[config.mk]
export PLATFORM = ihp-sg13g2
export DESIGN_NAME = ldst_arbiter
export DESIGN_NICKNAME = d
export VERILOG_FILES = /design/src/rtl/ldst_arbiter.sv
export SDC_FILE = /design/constraint.sdc
export NUM_CORES = 1
export LEC_CHECK = 0
export ABC_CLOCK_PERIOD_IN_PS = 3400
export BUFFER_PORTS_ARGS = -buffer_cell sg13g2_buf_2
export CAP_MARGIN = 20
export CORE_UTILIZATION = 34
export DETAILED_ROUTE_END_ITERATION = 10
export GPL_TIMING_DRIVEN = 0
export PLACE_DENSITY = 0.94
export SYNTH_ARGS = -nofsm -noshare
export SYNTH_HDL_FRONTEND = slang
export SYNTH_SLANG_ARGS = --single-unit
[constraint.sdc]
create_clock -name clk -period 3.4 [get_ports clk]
set_clock_uncertainty 0.1 [all_clocks]
set_input_delay 1.02 -clock clk [delete_from_list [all_inputs] [get_ports clk]]
set_output_delay 1.02 -clock clk [all_outputs]
set_load 0.01 [all_outputs]
[src/rtl/ldst_arbiter.sv]
// Round-robin arbiter sharing one downstream ldst port among N_REQ requesters,
// with sticky grant under stall and an in-order ID FIFO for response routing.
module ldst_arbiter #(
  parameter int unsigned N_REQ   = 2,
  parameter int unsigned MAX_OUT = 2,
  parameter int unsigned AW      = 32,
  parameter int unsigned DW      = 32
) (
  input  logic                           clk,
  input  logic                           rst_n,
  input  logic [N_REQ-1:0]               up_req_vld,
  output logic [N_REQ-1:0]               up_req_rdy,
  input  logic [N_REQ*AW-1:0]            up_req_addr,
  input  logic [N_REQ-1:0]               up_req_st,
  input  logic [N_REQ*DW-1:0]            up_req_data,
  output logic [N_REQ-1:0]               up_rsp_vld,
  input  logic [N_REQ-1:0]               up_rsp_rdy,
  output logic [DW-1:0]                  up_rsp_data,
  output logic                           dn_req_vld,
  input  logic                           dn_req_rdy,
  output logic [AW-1:0]                  dn_req_addr,
  output logic                           dn_req_st,
  output logic [DW-1:0]                  dn_req_data,
  input  logic                           dn_rsp_vld,
  output logic                           dn_rsp_rdy,
  input  logic [DW-1:0]                  dn_rsp_data,
  output logic [$clog2(MAX_OUT+1)-1:0]   out_cnt,
  output logic                           err_orphan
);

  localparam int unsigned IDW = (N_REQ > 1) ? $clog2(N_REQ) : 1;
  localparam int unsigned PW  = (MAX_OUT > 1) ? $clog2(MAX_OUT) : 1;
  localparam int unsigned CW  = $clog2(MAX_OUT + 1);

  logic [IDW-1:0] rr_ptr;
  logic [IDW-1:0] lock_id;
  logic           lock_vld;
  logic [IDW-1:0] cand_id;
  logic           cand_vld;
  logic [IDW-1:0] winner;
  logic           sel_vld;
  logic           can_issue;
  logic           dn_req_hs;
  logic           rsp_pop;
  logic           fifo_empty;
  logic [IDW-1:0] head;
  logic [IDW-1:0] id_mem [MAX_OUT];
  logic [PW-1:0]  wr_ptr;
  logic [PW-1:0]  rd_ptr;

  function automatic logic [PW-1:0] ptr_inc(input logic [PW-1:0] p);
    return (32'(p) == MAX_OUT - 1) ? '0 : p + 1'b1;
  endfunction

  // First valid requester at or after rr_ptr, with wrap-around.
  always_comb begin
    cand_vld = 1'b0;
    cand_id  = '0;
    for (int unsigned k = 0; k < N_REQ; k++) begin
      for (int unsigned i = 0; i < N_REQ; i++) begin
        if (!cand_vld && up_req_vld[i] && ((32'(rr_ptr) + k) % N_REQ) == i) begin
          cand_vld = 1'b1;
          cand_id  = IDW'(i);
        end
      end
    end
  end

  // A locked grant relies on the requester holding vld until accepted.
  assign winner     = lock_vld ? lock_id : cand_id;
  assign sel_vld    = lock_vld | cand_vld;
  assign fifo_empty = (out_cnt == '0);
  assign head       = id_mem[rd_ptr];
  assign rsp_pop    = !fifo_empty & dn_rsp_vld & dn_rsp_rdy;
  assign can_issue  = (out_cnt < CW'(MAX_OUT)) | rsp_pop;
  assign dn_req_vld = sel_vld & can_issue;
  assign dn_req_hs  = dn_req_vld & dn_req_rdy;

  // Downstream packet mux and per-requester ready.
  always_comb begin
    up_req_rdy  = '0;
    dn_req_addr = '0;
    dn_req_st   = 1'b0;
    dn_req_data = '0;
    for (int unsigned i = 0; i < N_REQ; i++) begin
      if (winner == IDW'(i)) begin
        dn_req_addr   = up_req_addr[i*AW +: AW];
        dn_req_st     = up_req_st[i];
        dn_req_data   = up_req_data[i*DW +: DW];
        up_req_rdy[i] = dn_req_rdy & can_issue;
      end
    end
  end

  // Route responses to the FIFO head; drain responses with no owner.
  always_comb begin
    up_rsp_vld = '0;
    dn_rsp_rdy = 1'b1;
    if (!fifo_empty) begin
      for (int unsigned i = 0; i < N_REQ; i++) begin
        if (head == IDW'(i)) begin
          up_rsp_vld[i] = dn_rsp_vld;
          dn_rsp_rdy    = up_rsp_rdy[i];
        end
      end
    end
  end

  assign up_rsp_data = dn_rsp_data;

  always_ff @(posedge clk) begin
    if (!rst_n) begin
      rr_ptr     <= '0;
      lock_vld   <= 1'b0;
      lock_id    <= '0;
      wr_ptr     <= '0;
      rd_ptr     <= '0;
      out_cnt    <= '0;
      err_orphan <= 1'b0;
    end else begin
      if (dn_req_hs) begin
        rr_ptr   <= (32'(winner) == N_REQ - 1) ? '0 : winner + 1'b1;
        lock_vld <= 1'b0;
        wr_ptr   <= ptr_inc(wr_ptr);
      end else if (dn_req_vld) begin
        lock_vld <= 1'b1;
        lock_id  <= winner;
      end
      if (rsp_pop) begin
        rd_ptr <= ptr_inc(rd_ptr);
      end
      case ({dn_req_hs, rsp_pop})
        2'b10:   out_cnt <= out_cnt + 1'b1;
        2'b01:   out_cnt <= out_cnt - 1'b1;
        default: out_cnt <= out_cnt;
      endcase
      if (fifo_empty && dn_rsp_vld) begin
        err_orphan <= 1'b1;
      end
    end
  end

  // ID storage needs no reset: entries are only read between push and pop.
  always_ff @(posedge clk) begin
    if (dn_req_hs) begin
      id_mem[wr_ptr] <= winner;
    end
  end

endmodule

==> results.md, run 1 <==
* Status: finished, final reports clean
* FF+latch count, synth at 11
* Layout Area Growth over Synthesis at 90.55%
* Clock Path Buffers at 2
* Gr ovfl total at 0
* RSZ-0062 raised after global routing: no
* Critical path arrival at 2170 ps
* Die area at roughly 0.015 mm^2
* Worst slew pin tran at 243.3 ps
* Final std cells w/o fill at between 400 and 500
* Routed via count at about 2200
* Fin area at roughly 0.005 mm^2
* Max-cap violations at 0
* Worst Hold Launch: lock_id
* Post-route DRC at 0
* Hpwl dp at 13700 um
* 1st-iter DRT viols at 206
* CTS H-tree lvls at 1
* Fin worst setup slack at 111.2 ps
* CTS root buffer: buf_4
* Clk sink count at 11
* CP startpoint: up_req_vld[0]
* Distinct cells, synth at 25
* Die height at 122.9 um
* WL per Instance at approximately 33 um
* Crit path max fanout at 8
* Crit end category: output port
* FP Rows at 22
* Worst slack, placed at -79.97 ps
* Syn Std Cell Area at 0.002629 mm^2
* Final GP Congestion at 0.7354
* Core ar. at 0.007265 mm^2
* Final design utilization at 68.96%
* Slew Viols, Final at 0
* Final hold viol count at 0
* Max-fanout violation count at 0
* Slew margin rel. at 90.30%
* # nets final at between 600 and 700
* IO Count at 276
* WP data required at 2280 ps
* CTS tree: built
* Storage element area at 538.9 um^2
* Most common cell after layout, fill and taps aside: buf_2
* Gr usage total at 12.49%
* Worst-Skew Late Latency at 170 ps
* Die width at roughly 120 um
* Wire length of the first global-routing pass at 20270 um
* Tap cells at 0
* Period utilization at 96.73%
* Clk slew on worst S/H paths at 40 ps
* Yosys warning total at 1
* Crit Reg-Reg Startpoint: rr_ptr
* Max Fclk at about 300 MHz
* Via-to-Cell Ratio at ~4.9
* Vias in the first global route at 2104
* Inserted Clock Buffers at 3
* Most frequent cells in the layout: buf_2 (252), mux2_1 (68), buf_1 (37), dfrbpq_1 (11), tiehi (11)
* Crit path capture: dn_req_data[20]
* Initial antenna violation count at 0
* WL Metal4 at 342 um
* Routed Wire Length at 14690 um
* R2R Setup Slk at approximately 2100 ps
* Number of routed nets with antenna violations at 0
* Leakage power at 184.5 nW
* Synthesized instance count at between 150 and 200
* Critical path class: in2out
* Share of post-route cells with drive strength above 1 at 59.18%
* Fill count at 353
* Tightest Hold Check Type: reg2reg
* Maximum VDD drop at 1460 uV
* Sequential element share of the synthesized area at approximately a fifth
* Placed Area at 0.004957 mm^2
* Post-layout minimum cycle time at 3289 ps
* Starting Density at 36.19%
* WL Metal3 at 6228 um
* RR Endpoint: id_mem[1]
* Port Buffers at 243
* Drt first pass iters at 4
* Largest net degree at the start of global routing at 9
* Hold Slack at 195.6 ps
* Setup violations, final at 0
* Syn avg cell area at about 15 um^2
* Post-Place Cells at 437
* WL Metal2 at 8120 um
* R2R cell count at 8
* Pwr dens at 124.6 mW/mm^2
* Antenna fix cells at 0
* Multi-input gate area at 0.001727 mm^2
* Crit start category: input port
-- sequential cells by signal (all words and copies together), names as in the netlist, named ones only --
signal / flops
rd_ptr: 1
wr_ptr: 1
out_cnt: 2
lock_vld: 1
lock_id: 1
rr_ptr: 1
id_mem: 2
err_orphan: 1
-- area by class of cell --
cell class / instances / share of cell area [%]
repair buffers: 250 / 45.09
multi-input cells: 120 / 34.48
flip-flops and latches: 11 / 10.76
plain buffers: 41 / 6.664
tie cells: 11 / 1.594
clock buffers: 3 / 0.8692
inverters: 4 / 0.4346
clock inverters: 1 / 0.1087
-- cells by family (layout without fill, tap and decap cells) --
group,count (synthesis),after routing,share of synthesized area [%]
buffers and inverters,45,299,13.53
and+or+nand+nor,34,34,11.32
xor gates and xnor gates,1,1,0.5521
DFF,11,11,20.50
muxes,70,70,48.45
AOI/OAI and AO/OA,15,15,5.382
other,1,11,0.2761
-- what timing repair did --
action,in CTS,in global routing
hold buffers,0,0
resized for setup,1,1
setup buffers,0,0
endpoints found under the setup margin,6,6
-- power by group --
group	switching (mW)	internal, mW
registers	0.0121	0.204
logic	0.147	0.200
clock network	0.0285	0.0333
-- synthesized netlist by cell type --
| cell type | number | share of area (%) |
|---|---|---|
| a21oi_1 | 5 | 1.7 |
| mux2_1 | 68 | 47 |
| and2_1 | 3 | 1.0 |
| nor2b_1 | 1 | 0.35 |
| buf_2 | 7 | 2.4 |
| nand2b_1 | 4 | 1.4 |
| mux2_2 | 2 | 1.5 |
| nor4_1 | 1 | 0.41 |
| nand3_1 | 1 | 0.35 |
| and3_1 | 1 | 0.48 |
| o21ai_1 | 8 | 2.8 |
| a21o_1 | 1 | 0.48 |
| nor2_1 | 10 | 2.8 |
| tiehi | 1 | 0.28 |
| nor3_1 | 3 | 1.0 |
| nor3_2 | 2 | 1.2 |
| buf_4 | 1 | 0.55 |
| xor2_1 | 1 | 0.55 |
| buf_1 | 32 | 8.8 |
| buf_8 | 1 | 0.90 |
| dfrbpq_1 | 11 | 20 |
| or2_1 | 1 | 0.35 |
| a22oi_1 | 1 | 0.41 |
| nand2_1 | 7 | 1.9 |
| inv_1 | 4 | 0.83 |
-- stage by stage --
step / TNS (ps) / power [mW]
2_1_floorplan: 0 / 0.3910
3_3_place_gp: 0 / 0.5451
3_5_place_dp: -390.6 / 0.5616
4_1_cts: 0 / 0.6246
5_1_grt: 0 / 0.6544
6_report: 0 / 0.6240
-- worst min path at each step --
stage                 end  slack [ps]  depth (start not counted)
2_1_floorplan   id_mem[0]         170                          2
3_3_place_gp   err_orphan         170                          2
3_5_place_dp      lock_id         190                          2
4_1_cts           lock_id         200                          2
5_1_grt           lock_id         220                          2
6_report          lock_id         200                          2
-- layer usage --
metal,GRT usage (%),vias to the layer above,part of all wire (%)
Metal2,33.38,1004,55
Metal5,0,-,0
Metal3,18.36,62,42
Metal4,0.1843,0,2.3
Metal1,-,1109,-
-- critical path, cell delays in order --
cell and delay [ps]:
buf_2 70, inv_1 30, o21ai_1 60, o21ai_1 90, buf_2 130, buf_8 90, buf_2 130, buf_2 120
buf_2 140, mux2_1 190, buf_2 90
Note: power is estimated with default switching activity, not from simulation.
==> run 2: changes to the inputs <==
--- a/config.mk
+++ b/config.mk
@@ -12,6 +12,7 @@
 export DETAILED_ROUTE_END_ITERATION = 10
 export GPL_TIMING_DRIVEN = 0
 export PLACE_DENSITY = 0.94
+export REMOVE_ABC_BUFFERS = 1
 export SYNTH_ARGS = -nofsm -noshare
 export SYNTH_HDL_FRONTEND = slang
 export SYNTH_SLANG_ARGS = --single-unit
==> run 2 against run 1 <==
Compared with the run above: first-iteration DRC count is 18% lower; via count is 8.3% lower; maximum frequency is 0.52% lower; setup slack lost 17 ps; register-to-register slack better by 50 ps; non-clock buffer count down 69.
==> results.md, run 2 (synthesized netlist as in run 1, its figures left out) <==
* Status: finished, final reports clean
* Crit start category: input port
* Critical path arrival at 2190 ps (+20 ps)
* Top Registers: id_mem (2), out_cnt (2)
* Initial antenna violation count at 0 (unchanged)
* Storage element area at 538.9 um^2 (unchanged)
* Final hold viol count at 0 (unchanged)
* Crit path max fanout at 8 (unchanged)
* Tap cells at 0 (unchanged)
* Number of routed nets with antenna violations at 0 (unchanged)
* R2R cell count at 6 (-2)
* Crit-path slowest cell: mux2_1
* CTS H-tree lvls at 1 (unchanged)
* Crit Reg-Reg Startpoint: rr_ptr
* Largest net degree at the start of global routing at 9 (unchanged)
* Switching Share at 29.19% (-0.80 points)
* Clock Path Buffers at 2 (unchanged)
* Slew Viols, Final at 0 (unchanged)
* Leakage power at 209.5 nW (+14%)
* Post-layout minimum cycle time at 3306 ps (+17.09 ps)
* Part of the power in combinational logic at 53.1% (-2.4 points)
* Final GP Congestion at 0.7550 (+2.7%)
* Reg power frac at 36.4% (+1.8 points)
* Worst slew pin tran at 224.9 ps (-18.40 ps)
* Period utilization at 97.23% (+0.50 points)
* Final Power at 0.5902 mW (-5.4%)
* Inserted Clock Buffers at 3 (unchanged)
* Placed Area at 0.004362 mm^2 (-12%)
* Post-route DRC at 0 (unchanged)
* CTS Hold Bufs at 0 (unchanged)
* CTS tree: built
* Layout Area Growth over Synthesis at 68.74%
* Starting Density at 36.19% (unchanged)
* Tightest Hold Check Type: reg2reg
* Die width at 122.9 um (unchanged)
* CP startpoint: up_req_vld[0]
* WL Metal4 at 288 um (-16%)
* Clock share of power at 10.4% (+0.5 points)
* R2R Setup Slk at 2150 ps (+50 ps)
* Most frequent cells in the layout: buf_2 (217), mux2_1 (68), dfrbpq_1 (11), tiehi (11), nor2_1 (10)
* Gr ovfl total at 0 (unchanged)
* # nets final at 543 (-11%)
* WL Metal3 at 6739 um (+8.2%)
* IO Count at 276 (unchanged)
* Buf/Inv on CP at 7 (-1)
* WL per Instance at 37.66 um (+13%)
* Die height at 122.9 um (unchanged)
* Multi-input gate area at 0.001727 mm^2 (unchanged)
* Fill count at 411 (+16%)
* Setup violations, final at 0 (unchanged)
* Drt first pass iters at 4 (unchanged)
* Setup TNS at 0 ps (unchanged)
* Delay-heaviest family, CP: buffers and inverters
* Max-cap violations at 0 (unchanged)
* Cell-internal power at 0.4177 mW (-4.3%)
* Routed via count at 1995 (-8.3%)
* 1st-iter DRT viols at 169 (-18%)
* WP data required at 2280 ps (about the same)
* Wire length of the first global-routing pass at 19090 um (-5.8%)
* RR Endpoint: id_mem[0]
* CTS root buffer: buf_4
* Crit path capture: dn_req_st
* Pwr dens at 133.0 mW/mm^2 (+6.8%)
* Fin worst setup slack at 94.06 ps (-17.09 ps)
* Slowest Stage Delay on Critical Path at 200 ps (about the same)
* Gr usage total at 12.10% (-0.38 points)
* Core ar. at 0.007265 mm^2 (unchanged)
* Share of post-route cells with drive strength above 1 at 60.75% (+1.6 points)
* Fin area at 0.004436 mm^2 (-11%)
* Hpwl dp at 12980 um (-5.3%)
* RSZ-0062 raised after global routing: yes
* Routed Wire Length at 14010 um (-4.6%)
* Clk sink count at 11 (unchanged)
* Final std cells w/o fill at 372 (-16%)
* Top cell by count, worst path: buf_2
* Port Buffers at 211 (-13%)
* Vias in the first global route at 1967 (-6.5%)
* Worst slack, placed at -157.1 ps (-77.12 ps)
* WL Metal2 at 6526 um (-20%)
* Switch Pwr at 0.1723 mW (-7.9%)
* Via-to-Cell Ratio at 5.363 (+8.7%)
* Max Fclk at 302.5 MHz (-0.52%)
* Worst-Skew Late Latency at 170 ps (about the same)
* Max-fanout violation count at 0 (unchanged)
* FP Rows at 22 (unchanged)
* Crit end category: output port
* Antenna fix cells at 0 (unchanged)
* Slew margin rel. at 91.03% (+0.73 points)
* Cells along the critical path: buf_2 -> inv_1 -> o21ai_1 -> o21ai_1 -> buf_1 -> buf_4 -> buf_2 -> buf_2 -> mux2_1 -> buf_2
* Worst path depth at 10 (-1)
* Maximum VDD drop at 1780 uV (+22%)
* Die area at 0.01511 mm^2 (unchanged)
* Critical path class: in2out
* Clk slew on worst S/H paths at 40 ps (about the same)
* Most common cell after layout, fill and taps aside: buf_2
* Post-Place Cells at 368 (-16%)
==> run 2: cell count changes in the layout (fill, tap and decap cells not counted), sizes merged <==
cell,previous run,this run
buf,294,225
==> run 2: final cells by class <==
type	count	area share, %
clock buffer	3	0.9816
multi-input combinational	120	38.94
sequential	11	12.15
inverter	4	0.4908
tie	11	1.800
timing repair buffer	222	45.52
clock inverter	1	0.1227
==> run 2: repair_timing <==
action | 4_1_cts | 5_1_grt
setup buffers | 0 | 0
resized for setup | 7 | 3
endpoints found under the setup margin | 32 | 32
==> run 2: worst min path at each step <==
stage                     from         end  slack [ps]  cells after the start
floorplan            id_mem[0]   id_mem[0]         170                      2
global placement    err_orphan  err_orphan         170                      2
detailed placement  err_orphan  err_orphan         180                      2
CTS                 err_orphan  err_orphan         190                      2
global route        err_orphan  err_orphan         210                      2
finish              err_orphan  err_orphan         190                      2
==> run 2: worst min-delay path: stages (launching register included) <==
cell and delay, ps:
dfrbpq_1 180, a21oi_1 40, nor2_1 30
==> run 2: power by group through the flow <==
stage	clock network (mW)	registers, mW	logic, mW
after global placement	0	0.216	0.356
after floorplan	0	0.215	0.203
after detailed placement	0	0.217	0.310
final	0.0616	0.215	0.314
after CTS	0.0643	0.215	0.313
after global routing	0.0691	0.217	0.336
==> run 2: per-layer routing <==
metal   track usage (%)  vias to the layer above  share of wire (%)
Metal1                -                      971                  -
Metal5            1.261                        -                3.3
Metal4                0                       18                2.1
Metal3            19.94                       63                 48
Metal2            28.01                      943                 47
==> run 2: stage by stage <==
step / hold slack, ps / utilization, %
2_1_floorplan: 169.7 / -
3_3_place_gp: 172.2 / 58.94
3_5_place_dp: 177.8 / 60.04
4_1_cts: 190.3 / 60.89
5_1_grt: 207.8 / 61.06
6_report: 187.5 / 61.06
==> run 3: changes to the inputs <==
--- a/config.mk
+++ b/config.mk
@@ -5,13 +5,13 @@
 export SDC_FILE = /design/constraint.sdc
 export NUM_CORES = 1
 export LEC_CHECK = 0
-export ABC_CLOCK_PERIOD_IN_PS = 3400
+export ABC_CLOCK_PERIOD_IN_PS = 2800
 export BUFFER_PORTS_ARGS = -buffer_cell sg13g2_buf_2
 export CAP_MARGIN = 20
-export CORE_UTILIZATION = 34
+export CORE_UTILIZATION = 28
 export DETAILED_ROUTE_END_ITERATION = 10
 export GPL_TIMING_DRIVEN = 0
-export PLACE_DENSITY = 0.94
+export PLACE_DENSITY = 0.83
 export REMOVE_ABC_BUFFERS = 1
 export SYNTH_ARGS = -nofsm -noshare
 export SYNTH_HDL_FRONTEND = slang
==> constraint.sdc (replaced) <==
create_clock -name clk -period 2.8 [get_ports clk]
set_clock_uncertainty 0.1 [all_clocks]
set_input_delay 0.84 -clock clk [delete_from_list [all_inputs] [get_ports clk]]
set_output_delay 0.84 -clock clk [all_outputs]
set_load 0.01 [all_outputs]
==> run 3 against run 2 <==
Compared with the run above: non-clock buffer count grew 3; critical path depth shrank 1; sequential power grew 22%; combinational power grew 21%; register-to-register slack lost 530 ps.
==> results.md, run 3 (synthesized netlist as in run 1, its figures left out) <==
* Status: finished, final reports clean
* WP data required at 1860 ps (-420 ps)
* Critical path class: in2out
* Worst-Skew Late Latency at 170 ps (about the same)
* Pwr dens at 159.4 mW/mm^2 (+20%)
* Crit start category: input port
* Critical path arrival at 1780 ps (-410 ps)
* Clk sink count at 11 (unchanged)
* Wire length of the first global-routing pass at 16760 um (-12%)
* Reg power frac at 36.6% (+0.2 points)
* Final GP Congestion at 0.6471 (-14%)
* Worst slack, placed at -243.0 ps (-85.91 ps)
* R2R cell count at 5 (-1)
* Setup violations, final at 0 (unchanged)
* Via-to-Cell Ratio at 5.128 (-4.4%)
* Die width at 131.9 um (+7.3%)
* Period utilization at 97.19%
* # nets final at 546 (+0.55%)
* Layout Area Growth over Synthesis at 70.67%
* Part of the power in combinational logic at 53.1% (about the same)
* CTS tree: built
* Routed via count at 1923 (-3.6%)
* Port Buffers at 211 (unchanged)
* Die height at 131.9 um (+7.3%)
* Tightest Hold Check Type: reg2reg
* Core ar. at 0.009117 mm^2 (+25%)
* Slew Viols, Final at 0 (unchanged)
* CTS root buffer: buf_4
* Fin worst setup slack at 78.66 ps (-15.40 ps)
* Routed Wire Length at 12640 um (-9.8%)
* Max-cap violations at 0 (unchanged)
* Initial antenna violation count at 0 (unchanged)
* Storage element area at 538.9 um^2 (unchanged)
* Final design utilization at 49.21% (-12 points)
* Clock share of power at 10.3% (about the same)
* Crit end category: output port
* RR Endpoint: id_mem[1]
* Multi-input gate area at 0.001727 mm^2 (unchanged)
* Antenna fix cells at 0 (unchanged)
* Clock Path Buffers at 2 (unchanged)
* Die area at 0.01740 mm^2 (+15%)
* IO Count at 276 (unchanged)
* Gr usage total at 9.034% (-3.1 points)
* Crit path capture: dn_req_addr[13]
* Post-route DRC at 0 (unchanged)
* Max Fclk at 367.5 MHz
* Switch Pwr at 0.2020 mW (+17%)
* Clk slew on worst S/H paths at 40 ps (about the same)
* WL per Instance at 33.71 um (-10%)
* Cell-internal power at 0.5129 mW (+23%)
* Placed Area at 0.004376 mm^2 (+0.33%)
* Share of post-route cells with drive strength above 1 at 61.33% (+0.58 points)
* R2R Setup Slk at 1620 ps (-530 ps)
* Most common cell after layout, fill and taps aside: buf_2
* Final hold viol count at 0 (unchanged)
* Crit path max fanout at 8 (unchanged)
* Most frequent cells in the layout: buf_2 (217), mux2_1 (68), dfrbpq_1 (11), tiehi (11), nor2_1 (10)
* Post-Place Cells at 370 (+0.54%)
* Slew margin rel. at 90.75% (-0.28 points)
* Tap cells at 0 (unchanged)
* CTS Hold Bufs at 0 (unchanged)
* CTS H-tree lvls at 1 (unchanged)
* Hpwl dp at 11440 um (-12%)
* Gr ovfl total at 0 (unchanged)
* Top Registers: id_mem (2), out_cnt (2)
* Starting Density at 28.84% (-7.4 points)
* Post-layout minimum cycle time at around 2700 ps
* Worst slew pin tran at 232.0 ps (+7.144 ps)
* Number of routed nets with antenna violations at 0 (unchanged)
* Final Power at 0.7151 mW (+21%)
* Leakage power at 320.4 nW (+53%)
* Final std cells w/o fill at 375 (+0.81%)
* Maximum VDD drop at 2802 uV (+57%)
* 1st-iter DRT viols at 145 (-14%)
* Fin area at 0.004487 mm^2 (+1.1%)
* Fill count at 562 (+37%)
* Vias in the first global route at 1956 (-0.56%)
* Switching Share at 28.24% (-0.95 points)
* Max-fanout violation count at 0 (unchanged)
* Largest net degree at the start of global routing at 9 (unchanged)
* Drt first pass iters at 4 (unchanged)
* CP startpoint: up_req_vld[0]
* FP Rows at 25 (+14%)
* Inserted Clock Buffers at 3 (unchanged)
-- run 3: metal layers --
metal   GRT usage (%)  wire, um  vias to the layer above
Metal1              -         -                      977
Metal2          19.33      5786                      901
Metal3          16.97      6619                       39
Metal4              0       144                        6
Metal5              0        91                        -
-- run 3: final cells by class --
cell class	count	area share [%]
inverter	4	0.4852
clock inverter	1	0.1213
sequential	11	12.01
tie	11	1.779
multi-input combinational	120	38.50
timing repair buffer	225	46.14
clock buffer	3	0.9705
-- run 3: worst min path at each step --
stage,start,endpoint,slack [ps],depth (start not counted)
floorplan,id_mem[0],id_mem[0],170,2
global placement,err_orphan,err_orphan,180,2
detailed placement,err_orphan,err_orphan,180,2
CTS,err_orphan,err_orphan,200,2
global route,err_orphan,err_orphan,220,2
finish,err_orphan,err_orphan,190,2
-- run 3: power groups by stage --
stage | logic [mW] | clock network [mW] | registers (mW)
after floorplan | 0.246 | 0 | 0.261
after global placement | 0.429 | 0 | 0.263
after detailed placement | 0.370 | 0 | 0.265
after CTS | 0.379 | 0.0762 | 0.262
after global routing | 0.406 | 0.0810 | 0.264
final | 0.380 | 0.0735 | 0.262
-- run 3: per-stage QoR --
| step | setup TNS (ps) | hold slack, ps |
|---|---|---|
| floorplan | -136630 | 169.7 |
| global placement | -190040 | 177.2 |
| detailed placement | -8522 | 181.8 |
| CTS | -8.938 | 195.8 |
| global route | -4.607 | 219.8 |
| finish | 0 | 192.2 |
-- run 3: what timing repair did --
action                                  CTS  global route
setup buffers                             2             0
pin swaps                                 1             1
endpoints found under the setup margin   54            54
resized for setup                        12             6
-- run 3: worst max-delay path, stage by stage --
cell and delay, ps:
buf_2 70, inv_1 30, o21ai_1 60, o21ai_1 140
buf_2 130, buf_2 110, buf_4 140, mux2_1 170
buf_2 90
